<file path="config.mk">
export PLATFORM = asap7
export DESIGN_NAME = mem_port_arbiter
export DESIGN_NICKNAME = d
export VERILOG_FILES = /design/src/rtl/mem_port_arbiter.sv
export SDC_FILE = /design/constraint.sdc
export NUM_CORES = 1
export LEC_CHECK = 0
export BUFFER_PORTS_ARGS = -buffer_cell BUFx2_ASAP7_75t_R
export CORE_UTILIZATION = 45
export CORNER = BC
export CTS_CLUSTER_SIZE = 12
export DETAILED_ROUTE_END_ITERATION = 8
export HOLD_SLACK_MARGIN = 12.0
export PLACE_DENSITY = 0.82
export SLEW_MARGIN = 40
export SYNTH_ARGS = -nofsm -noshare
export SYNTH_HDL_FRONTEND = slang
export SYNTH_SLANG_ARGS = --single-unit
</file>
<file path="constraint.sdc">
# times in ps, capacitances in fF
create_clock -name clock -period 530 [get_ports clock]
set_clock_uncertainty 20 [all_clocks]
set_input_delay 79.5 -clock clock [delete_from_list [all_inputs] [get_ports clock]]
set_output_delay 79.5 -clock clock [all_outputs]
set_load 2 [all_outputs]
</file>
<file path="src/rtl/mem_port_arbiter.sv">
// Round-robin arbiter/sequencer for the shared fixed-latency memory port; request-to-ack is LATENCY+1 edges.
// No backpressure beyond hold: requests wait until the sequencer returns to IDLE, and each side stalls until its ack pulse.
module mem_port_arbiter #(
    parameter int LATENCY = 16
) (
    input  logic        clock,
    input  logic        reset_n,
    input  logic        req0,
    input  logic        req1,
    input  logic        we0,
    input  logic        we1,
    input  logic        bw0,
    input  logic        bw1,
    input  logic [31:0] addr0,
    input  logic [31:0] addr1,
    input  logic [31:0] wdata0,
    input  logic [31:0] wdata1,
    output logic        ack0,
    output logic        ack1,
    output logic [31:0] rdata,
    output logic        busy,
    output logic        mem_ce_n,
    output logic        mem_oe_n,
    output logic        mem_we_n,
    output logic        mem_bw,
    output logic [31:0] mem_addr,
    output logic [31:0] mem_wdata,
    output logic        mem_wdata_en,
    input  logic [31:0] mem_rdata
);

    localparam int CW = (LATENCY > 1) ? $clog2(LATENCY) : 1;
    localparam logic [CW-1:0] CNT_LOAD = CW'(LATENCY - 1);

    typedef enum logic [1:0] {IDLE, ACCESS, DONE} state_t;

    state_t        state;
    logic [CW-1:0] cnt;
    logic          last_grant;
    logic          owner;
    logic          wr;

    logic          pick1;
    logic          sel_we;

    // Port 1 wins when it is the only requester, or on a tie when port 0 was served last.
    assign pick1  = req1 & (~req0 | ~last_grant);
    assign sel_we = pick1 ? we1 : we0;

    always_ff @(posedge clock or negedge reset_n) begin
        if (!reset_n) begin
            state        <= IDLE;
            cnt          <= '0;
            last_grant   <= 1'b1;
            owner        <= 1'b0;
            wr           <= 1'b0;
            ack0         <= 1'b0;
            ack1         <= 1'b0;
            rdata        <= '0;
            busy         <= 1'b0;
            mem_ce_n     <= 1'b1;
            mem_oe_n     <= 1'b1;
            mem_we_n     <= 1'b1;
            mem_bw       <= 1'b0;
            mem_addr     <= '0;
            mem_wdata    <= '0;
            mem_wdata_en <= 1'b0;
        end else begin
            case (state)
                IDLE: begin
                    if (req0 || req1) begin
                        owner        <= pick1;
                        wr           <= sel_we;
                        mem_addr     <= pick1 ? addr1 : addr0;
                        mem_bw       <= pick1 ? bw1 : bw0;
                        mem_wdata    <= pick1 ? wdata1 : wdata0;
                        cnt          <= CNT_LOAD;
                        busy         <= 1'b1;
                        mem_ce_n     <= 1'b0;
                        mem_oe_n     <= sel_we;
                        mem_we_n     <= ~sel_we;
                        mem_wdata_en <= sel_we;
                        state        <= ACCESS;
                    end
                end
                ACCESS: begin
                    if (cnt != '0) begin
                        cnt <= cnt - 1'b1;
                    end else begin
                        if (!wr) begin
                            rdata <= mem_rdata;
                        end
                        mem_ce_n     <= 1'b1;
                        mem_oe_n     <= 1'b1;
                        mem_we_n     <= 1'b1;
                        mem_wdata_en <= 1'b0;
                        ack0         <= ~owner;
                        ack1         <= owner;
                        state        <= DONE;
                    end
                end
                DONE: begin
                    ack0       <= 1'b0;
                    ack1       <= 1'b0;
                    last_grant <= owner;
                    busy       <= 1'b0;
                    state      <= IDLE;
                end
                default: state <= IDLE;
            endcase
        end
    end

endmodule

</file>
==> impl_metrics.toml, run 1 <==
[yosys]
synth_compound_area_frac = 0.290
synthSimpleGateAreaFrac = 0.117
synth_comb_area_leader = "compound AO/OA/AOI/OAI gates"
synthCells = 650
yosys_warnings = 1
ys_types = 26
avgSynthCellArea_um2 = 0.137
ys_ff_latch = 113
mappedNetlistArea_um2 = 88.8
synthAdderAreaFrac = 0
ys_seq_area_frac = 0.482
synth_xor_xnor_area_share = 0

[layout]
diodes = 0
drive_gt1_frac = 0.555
final_common_cell = "BUFx2"
synthToLayoutAreaGrowth_pct = 36.9
final_cell_mix = "BUFx2, INVx1, DFFASRHQNx1, TIEHIx1, OA21x2"
num-nets-final = 1208
layout.cells.non_filler = 1153

[die]
num_rows = 51
start_util = 0.461
die_w_um = 16.0
dieArea_um2 = 258
num_io_pins = 272
die_h_um = 16.0
core_area_um2 = 193

[sta]
post-route-period-util = 0.543
worst_hold_slack_ps = 15.3
fmax_mhz = 3470
period_minus_slack_ps = 288
hold_viol = 0
tightestPinTransition_ps = 195
setup_viol = 0
setup_tns_ps = 0
rsz0062_at_grt = "no"
drv_slew = 0
max_slew_margin = 0.389

[hold_path]
hold_class = "primary input to flop"
hp-start = "mem_rdata[17]"

[global_route]
grt_use_total = 0.102
grt_max_degree = 71
grt_pass1_wl_um = 3410
grt-ovfl-total = 0
grt_pass1_vias = 6861

[critical_path]
critPathMaxFanout = 69
startpoint = "req1"
worstSetupEndpointType = "flop"
start_kind = "primary input"
r2r_slack_ps = 269
max_stage_delay_ps = 77
path_buf_inv = 2
cp_top_family = "compound AO/OA/AOI/OAI gates"
path_cells = "BUFx2, OAI21x1, BUFx6f, AO21x1, OA21x2"
cp_data_arrival_time_ps = 319
critPathSlowestCell = "OAI21x1"
crit_required_ps = 561
worstSetupPathType = "primary input to flop"
r2r-start = "state[1]"

[detailed_routing]
antenna_left = 0
drtIter0Drc = 215
drt-total-wl_um = 2220
via_per_inst = 6.43
dr_total_vias = 7417
drc = 0
drtPass1Iterations = 4
wire_per_inst_um = 1.93

[power_and_ir_drop]
intPower_mw = 1.37
powerDensity_nw_per_um2 = 16500
irDropWorstVdd_v = 0.00437
p_leak_nw = 63.4
design_power_total_mw = 2.01
combPwrFrac = 0.472
switching_share = 0.316
p_seq_frac = 0.328
power.switching_uw = 634
p_clk_frac = 0.200

[clocking]
htreeDepth = 4
root_buffer = "BUFx4"
cts_tree = "built"
cts_buffers = 17
clk_latency_ps = 61
cts.sinks = 113
clk_pin_slew_ps = 10
cts_setup_buffers = 0
cts.path.max_buffers = 2

[job]
maxCapViolCount = 0

[placed_design]
port_buffers = 271
dp.cells = 1091
routabilityCongestion = 0.542
dpl.hpwl_um = 1580

[run_status]
status = "completed"
-- power groups by stage --
stage | Sequential, mW | Clock [mW] | Combinational [mW]
finish | 0.658 | 0.401 | 0.946
global route | 0.665 | 0.416 | 0.989
CTS | 0.658 | 0.405 | 0.937
detailed placement | 0.664 | 0 | 0.934
global placement | 0.661 | 0 | 0.921
floorplan | 0.650 | 0 | 0.701
-- registers in the layout (all words and copies together) (netlist names) --
name,flops
wr,1
mem_addr,32
ack1,1
mem_we_n,1
busy,1
owner,1
mem_ce_n,1
ack0,1
rdata,32
state,2
mem_wdata,32
mem_bw,1
mem_wdata_en,1
last_grant,1
mem_oe_n,1
cnt,4
-- final timing paths --
| check | to | cells after the start |
|---|---|---|
| max in group asynchronous | mem_we_n | 4 |
| min in group asynchronous | rdata[30] | 2 |
| hold reg to reg | busy | 1 |
| hold / removal | rdata[17] | 2 |
| setup / recovery | mem_wdata[30] | 5 |
| setup reg to reg | rdata[29] | 5 |
-- routing by layer --
metal	track usage	wire length, um
M2	0.232	776
M3	0.183	988
M4	0.0452	307
M5	0.0463	148
M6	0	0
M7	0	0
-- repair_timing --
item                      in CTS  in global routing
hold buffers                   3                 27
resized for setup              0                  0
hold endpoints to repair      17                 27
-- cell usage after synthesis, drive strengths merged --
| master | number | area share |
|---|---|---|
| AND2 | 2 | 0.0020 |
| AND3 | 2 | 0.0020 |
| AND4 | 2 | 0.0023 |
| AO21 | 69 | 0.068 |
| AO22 | 2 | 0.0030 |
| AO32 | 3 | 0.0039 |
| AOI21 | 2 | 0.0026 |
| AOI22 | 1 | 0.0016 |
| BUF | 53 | 0.053 |
| DFFASRHQN | 113 | 0.48 |
| INV | 116 | 0.057 |
| NAND2 | 35 | 0.035 |
| NOR2 | 1 | 0.00099 |
| OA21 | 101 | 0.12 |
| OA211 | 67 | 0.088 |
| OAI21 | 5 | 0.0066 |
| OR2 | 67 | 0.066 |
| OR3 | 6 | 0.0059 |
| OR4 | 1 | 0.0011 |
| OR5 | 1 | 0.0013 |
| TIEHI | 1 | 0.00049 |
-- cell families (layout without fill, tap and decap cells) --
family | Yosys count | count (layout)
AO/OA/AOI/OAI | 250 | 250
buffers and inverters | 169 | 458
flip-flops | 113 | 113
other | 1 | 113
AND/OR/NAND/NOR | 117 | 117
-- area by class of cell --
cell class,instances,area [um2]
clock buffer,28,5.22
clock inverter,2,0.146
fill,1000,71.0
inverter,116,5.09
multi-input combinational,367,36.1
sequential,113,42.8
tap,102,2.97
tie,113,4.94
timing repair buffer,312,24.2
-- stage by stage --
step | instance area (um2) | util | worst slack, ps
after floorplan | 93.7 | - | 314
after global placement | 112 | 0.583 | 185
after detailed placement | 113 | 0.589 | 183
after CTS | 119 | 0.618 | 241
after global routing | 122 | 0.631 | 226
final | 122 | 0.631 | 242
(Power assumes the default switching activity.)
==> inputs of run 2 (changes only) <==
PLACE_DENSITY = 0.85   (was 0.82)
clock period = 240 ps   (was 530 ps; I/O delays follow)
==> run 2 against run 1 <==
- the flow now finishes with violations (setup timing)
- largest cell class is now non-clock buffers
- sequential share of layout area shrank 5.5 points
- flip-flop and latch count is the same
- clock power grew 110%
- non-clock buffer count grew 320
- total power grew 140%
- core utilization grew 12 points
- design area grew 18%
- clock-buffer cell count shrank 7
- hold slack lost 1.1 ps
- global-route usage grew 2.1 points
==> impl_metrics.toml, run 2 (synthesized netlist as in run 1, its figures left out) <==
[run_status]
status = "finished, violations left"
violations = "setup timing"

[die]
die_h_um = 16.0
start_util = 0.461
num_io_pins = 272
num_rows = 51
core_area_um2 = 193
dieArea_um2 = 258
die_w_um = 16.0

[detailed_routing]
routed-wl-m4_um = 432
via_per_inst = 6.32
dr_total_vias = 9320
drt-total-wl_um = 2980
wl_m2_um = 871
antenna_left = 0
wire_per_inst_um = 2.02
drtIter0Drc = 148
drtPass1Iterations = 4
wl_m3_um = 1510
drc = 0

[critical_path]
worstSetupEndpointType = "flop"
crit_required_ps = 266
worstSetupPathType = "flop to flop"
start_kind = "flop"
cp_data_arrival_time_ps = 269
critPathMaxFanout = 41

[power_and_ir_drop]
design_power_total_mw = 4.75
p_leak_nw = 76.2
powerDensity_nw_per_um2 = 32900
irDropWorstVdd_v = 0.00879

[sta]
fmax_mhz = 4120
period_minus_slack_ps = 242
rsz0062_at_grt = "no"
hold_viol = 0
fin_ws_ps = -2.47
tightestPinTransition_ps = 103
max_slew_margin = 0.679
setup_viol = 8
drv_slew = 0
post-route-period-util = 1.01

[clocking]
clk_latency_ps = 61
cts_tree = "built"
htreeDepth = 4
cts_buffers = 17
cts_setup_buffers = 0
cts.path.max_buffers = 2
cts_resized = 0
root_buffer = "BUFx4"
cts-hold-fix-buffers = 228
clk_pin_slew_ps = 11
cts.sinks = 113

[global_route]
grt-ovfl-total = 0
grt_pass1_wl_um = 4100
grt_use_total = 0.123
grt_pass1_vias = 8396
grt_max_degree = 59

[placed_design]
dp_slack_ps = 32.2
port_buffers = 271
dpl.hpwl_um = 1690
routabilityCongestion = 0.561

[layout]
num-nets-final = 1528
fin_util = 0.748
synthToLayoutAreaGrowth_pct = 62.2
final_common_cell = "BUFx2"
diodes = 0
drive_gt1_frac = 0.659
top_regs = "mem_addr (32), mem_wdata (32), rdata (32)"
final_cell_mix = "BUFx2, INVx1, DFFASRHQNx1, TIEHIx1, OA21x2"

[job]
maxCapViolCount = 0

[hold_path]
hold_class = "primary input to async pin"
run 2: cell type report:
| cell class | count | area, um2 |
|---|---|---|
| inverter | 116 | 5.09 |
| fill | 812 | 48.5 |
| tap | 102 | 2.97 |
| sequential | 113 | 42.8 |
| clock buffer | 21 | 4.30 |
| timing repair buffer | 632 | 46.9 |
| tie | 113 | 4.94 |
| clock inverter | 11 | 0.904 |
| multi-input combinational | 367 | 36.1 |
run 2: metal layers:
| layer | GRT usage | up-vias |
|---|---|---|
| M1 | - | 3441 |
| M5 | 0.0483 | 2 |
| M2 | 0.255 | 4780 |
| M7 | 0 | - |
| M6 | 0 | 0 |
| M3 | 0.250 | 924 |
| M4 | 0.0499 | 173 |
run 2: worst paths after layout:
kind	start	cells past startpoint	slack [ps]	end
worst min register to register	busy	1	22	busy
min in group clock	addr1[7]	5	17	mem_addr[7]
worst min-delay path	reset_n	5	14	mem_addr[3]
worst max register to register	cnt[2]	6	-2	rdata[14]
worst max-delay path	cnt[2]	6	-2	rdata[14]
max in group asynchronous	reset_n	5	132	last_grant
run 2: critical path, stage by stage, from the launching register on:
cell and delay (ps):
DFFASRHQNx1 54, NAND2x1 11, OR5x2 43, BUFx6f 21
NAND2x1 20, OA21x2 19, BUFx2 14
run 2: per-stage QoR:
stage / std cells / hold slack (ps) / area [um2] / setup TNS (ps)
after floorplan: 762 / -9.79 / 93.7 / 0
after global placement: 1105 / 19.4 / 114 / 0
after detailed placement: 1105 / 20.3 / 114 / 0
after CTS: 1365 / -18.2 / 136 / 0
after global routing: 1475 / 13.4 / 144 / 0
final: 1475 / 14.2 / 144 / -8.34
run 2: power breakdown:
part           leakage (nW)  switching (mW)  internal [mW]
registers              13.7           0.193           1.27
clock network          4.77           0.330          0.529
logic                  57.8            1.06           1.37
total                  76.2            1.58           3.16
==> inputs of run 3 (changes only) <==
ABC_AREA = 1   (was default)
BUFFER_PORTS_ARGS = default   (was -buffer_cell BUFx2_ASAP7_75t_R)
DONT_BUFFER_PORTS = 1   (was default)
PLACE_DENSITY = 0.71   (was 0.85)
==> run 3 against run 2 <==
- the run ends with hold timing unresolved
- hold slack lost 56 ps
- synthesized cell count decreased by 5.2%
- sequential power rose by 3%
- core utilization down 10 points
- sequential share of layout area rose by 2.4 points
- fmax rose by 6.2%
- die area is 5.0% higher
- design area fell by 7.3%
- worst setup slack gained 14 ps
- largest cell class is now registers
==> impl_metrics.toml, run 3 <==
[yosys]
synth_ff_type = "DFFASRHQNx1"
avgSynthCellArea_um2 = 0.152
ys_seq_area_frac = 0.456
yosys_warnings = 1
ys_ff_latch = 113
ys_async_sr_fraction = 1.00
synthTopCellsByArea = "DFFASRHQNx1, OAI21x1, OAI22x1"
synthCells = 616
synth.largest_area_cell = "DFFASRHQNx1"
synth_top_area_share = 0.456
ys_types = 25
ys_top_cells_by_count = "INVx1, DFFASRHQNx1, OAI21x1, NOR2x1, OAI22x1"
mappedNetlistArea_um2 = 93.9
synth_most_common_cell = "INVx1"

[sta]
tightestPinTransition_ps = 212
max_slew_margin = 0.337
rsz0062_at_grt = "no"
setup_viol = 0
hold_viol = 74
drv_slew = 0
setup_tns_ps = 0
period_minus_slack_ps = 228
fmax_mhz = 4380
worst_hold_slack_ps = -41.7
post-route-period-util = 0.951
fin_ws_ps = 11.6

[critical_path]
r2r_cells = 8
worstSetupEndpointType = "flop"
critPathMaxFanout = 26
cp_data_arrival_time_ps = 253
worstSetupPathType = "flop to flop"
worst_path_most_repeated_cell = "BUFx2"
start_kind = "flop"
crit_required_ps = 265
path_cells = "INVx1, AOI21x1, BUFx6f, OAI21x1, BUFx2, OAI22x1, BUFx2, BUFx2"
startpoint = "last_grant"
critPathSlowestCell = "DFFASRHQNx1"
max_stage_delay_ps = 44
r2r-start = "last_grant"

[clocking]
htreeDepth = 4
cts.sinks = 113
cts_buffers = 17
clk_latency_ps = 60
clk_pin_slew_ps = 10
cts.path.max_buffers = 2
root_buffer = "BUFx4"
cts_tree = "built"

[layout]
top_regs = "mem_addr (32), mem_wdata (32), rdata (32)"
final_common_cell = "BUFx2"
fillers = 888
fin_util = 0.647
synthToLayoutAreaGrowth_pct = 42.1
diodes = 0
num-nets-final = 1270
multiInputGateArea_um2 = 41.8
drive_gt1_frac = 0.420
design_area_um2 = 133
seqCellArea_um2 = 42.8
final_cell_mix = "BUFx2, INVx1, DFFASRHQNx1, TIEHIx1, OAI21x1"

[die]
dieArea_um2 = 270
die_h_um = 16.4
num_rows = 53
die_w_um = 16.4
core_area_um2 = 206
start_util = 0.455
num_io_pins = 272

[hold_path]
whs_path_depth = 2
hp-start = "addr0[7]"
hold_class = "primary input to flop"

[global_route]
grt_max_degree = 114
grt_pass1_vias = 6591
grt_use_total = 0.0976
grt_pass1_wl_um = 3370
grt-ovfl-total = 0

[detailed_routing]
dr_total_vias = 7945
drc = 0
drtPass1Iterations = 3
wire_per_inst_um = 2.06
via_per_inst = 6.51
antenna_left = 0
drtIter0Drc = 116
drt-total-wl_um = 2520

[placed_design]
routabilityCongestion = 0.546
port_buffers = 0
dp_slack_ps = 21.4
dpl.hpwl_um = 1560
placed_area_um2 = 100

[power_and_ir_drop]
powerDensity_nw_per_um2 = 34500
irDropWorstVdd_v = 0.00888
p_leak_nw = 66.9

[run_status]
status = "finished, violations left"
violations = "hold timing"

[job]
maxCapViolCount = 0
## run 3: path summary, 6_finish.rpt
path | end | slack [ps]
min | mem_addr[7] | -42
max reg2reg | mem_wdata[3] | 12
max | mem_wdata[3] | 12
max in group asynchronous | mem_ce_n | 73
min in group asynchronous | mem_addr[30] | 12
min reg2reg | mem_wdata[17] | 20
## run 3: repair_timing
| action | 4_1_cts | 5_1_grt |
|---|---|---|
| endpoints found under the hold margin | 218 | 106 |
| hold buffers | 171 | 204 |
| setup buffers | 0 | 1 |
| setup endpoints to repair | 0 | 2 |
## run 3: cell type report
type | count | area share
inverter | 117 | 0.0389
sequential | 113 | 0.321
tie | 113 | 0.0370
clock buffer | 26 | 0.0369
timing repair buffer | 397 | 0.226
tap | 106 | 0.0232
multi-input combinational | 343 | 0.313
clock inverter | 6 | 0.00360
## run 3: logic make-up (layout without fill, tap and decap cells)
logic type / Yosys count / count (layout) / share of synthesized area
compound gates: 181 / 181 / 0.245
simple gates: 162 / 162 / 0.200
buf+inv: 159 / 546 / 0.0991
flops: 113 / 113 / 0.456
other cells: 1 / 113 / 0.000466
## run 3: report_power, final
part	total, mW	internal (mW)	switching (mW)
clock	0.883	0.579	0.304
sequential	1.50	1.25	0.245
combinational	2.22	0.921	1.30
total	4.60	2.75	1.85
## run 3: metrics by stage
stage	std cells	power [mW]	hold WS [ps]
floorplan	728	3.02	-9.79
global placement	813	3.16	6.95
detailed placement	813	3.19	6.95
CTS	1016	4.31	-45.1
global route	1221	4.74	-44.9
finish	1221	4.60	-41.7
## run 3: per-layer routing
metal	GRT usage	vias to the layer above	wire, um	share of wire
M4	0.0481	146	354	0.14
M5	0.0381	0	140	0.056
M1	-	2842	-	-
M6	0	0	0	0
M3	0.191	714	1270	0.50
M2	0.205	4243	752	0.30
M7	0	-	0	0
## run 3: critical path: cells and delay by family (launching register included)
kind            cells  cell delay, ps
buf+inv             5              89
compound gates      3              51
flops               1              44
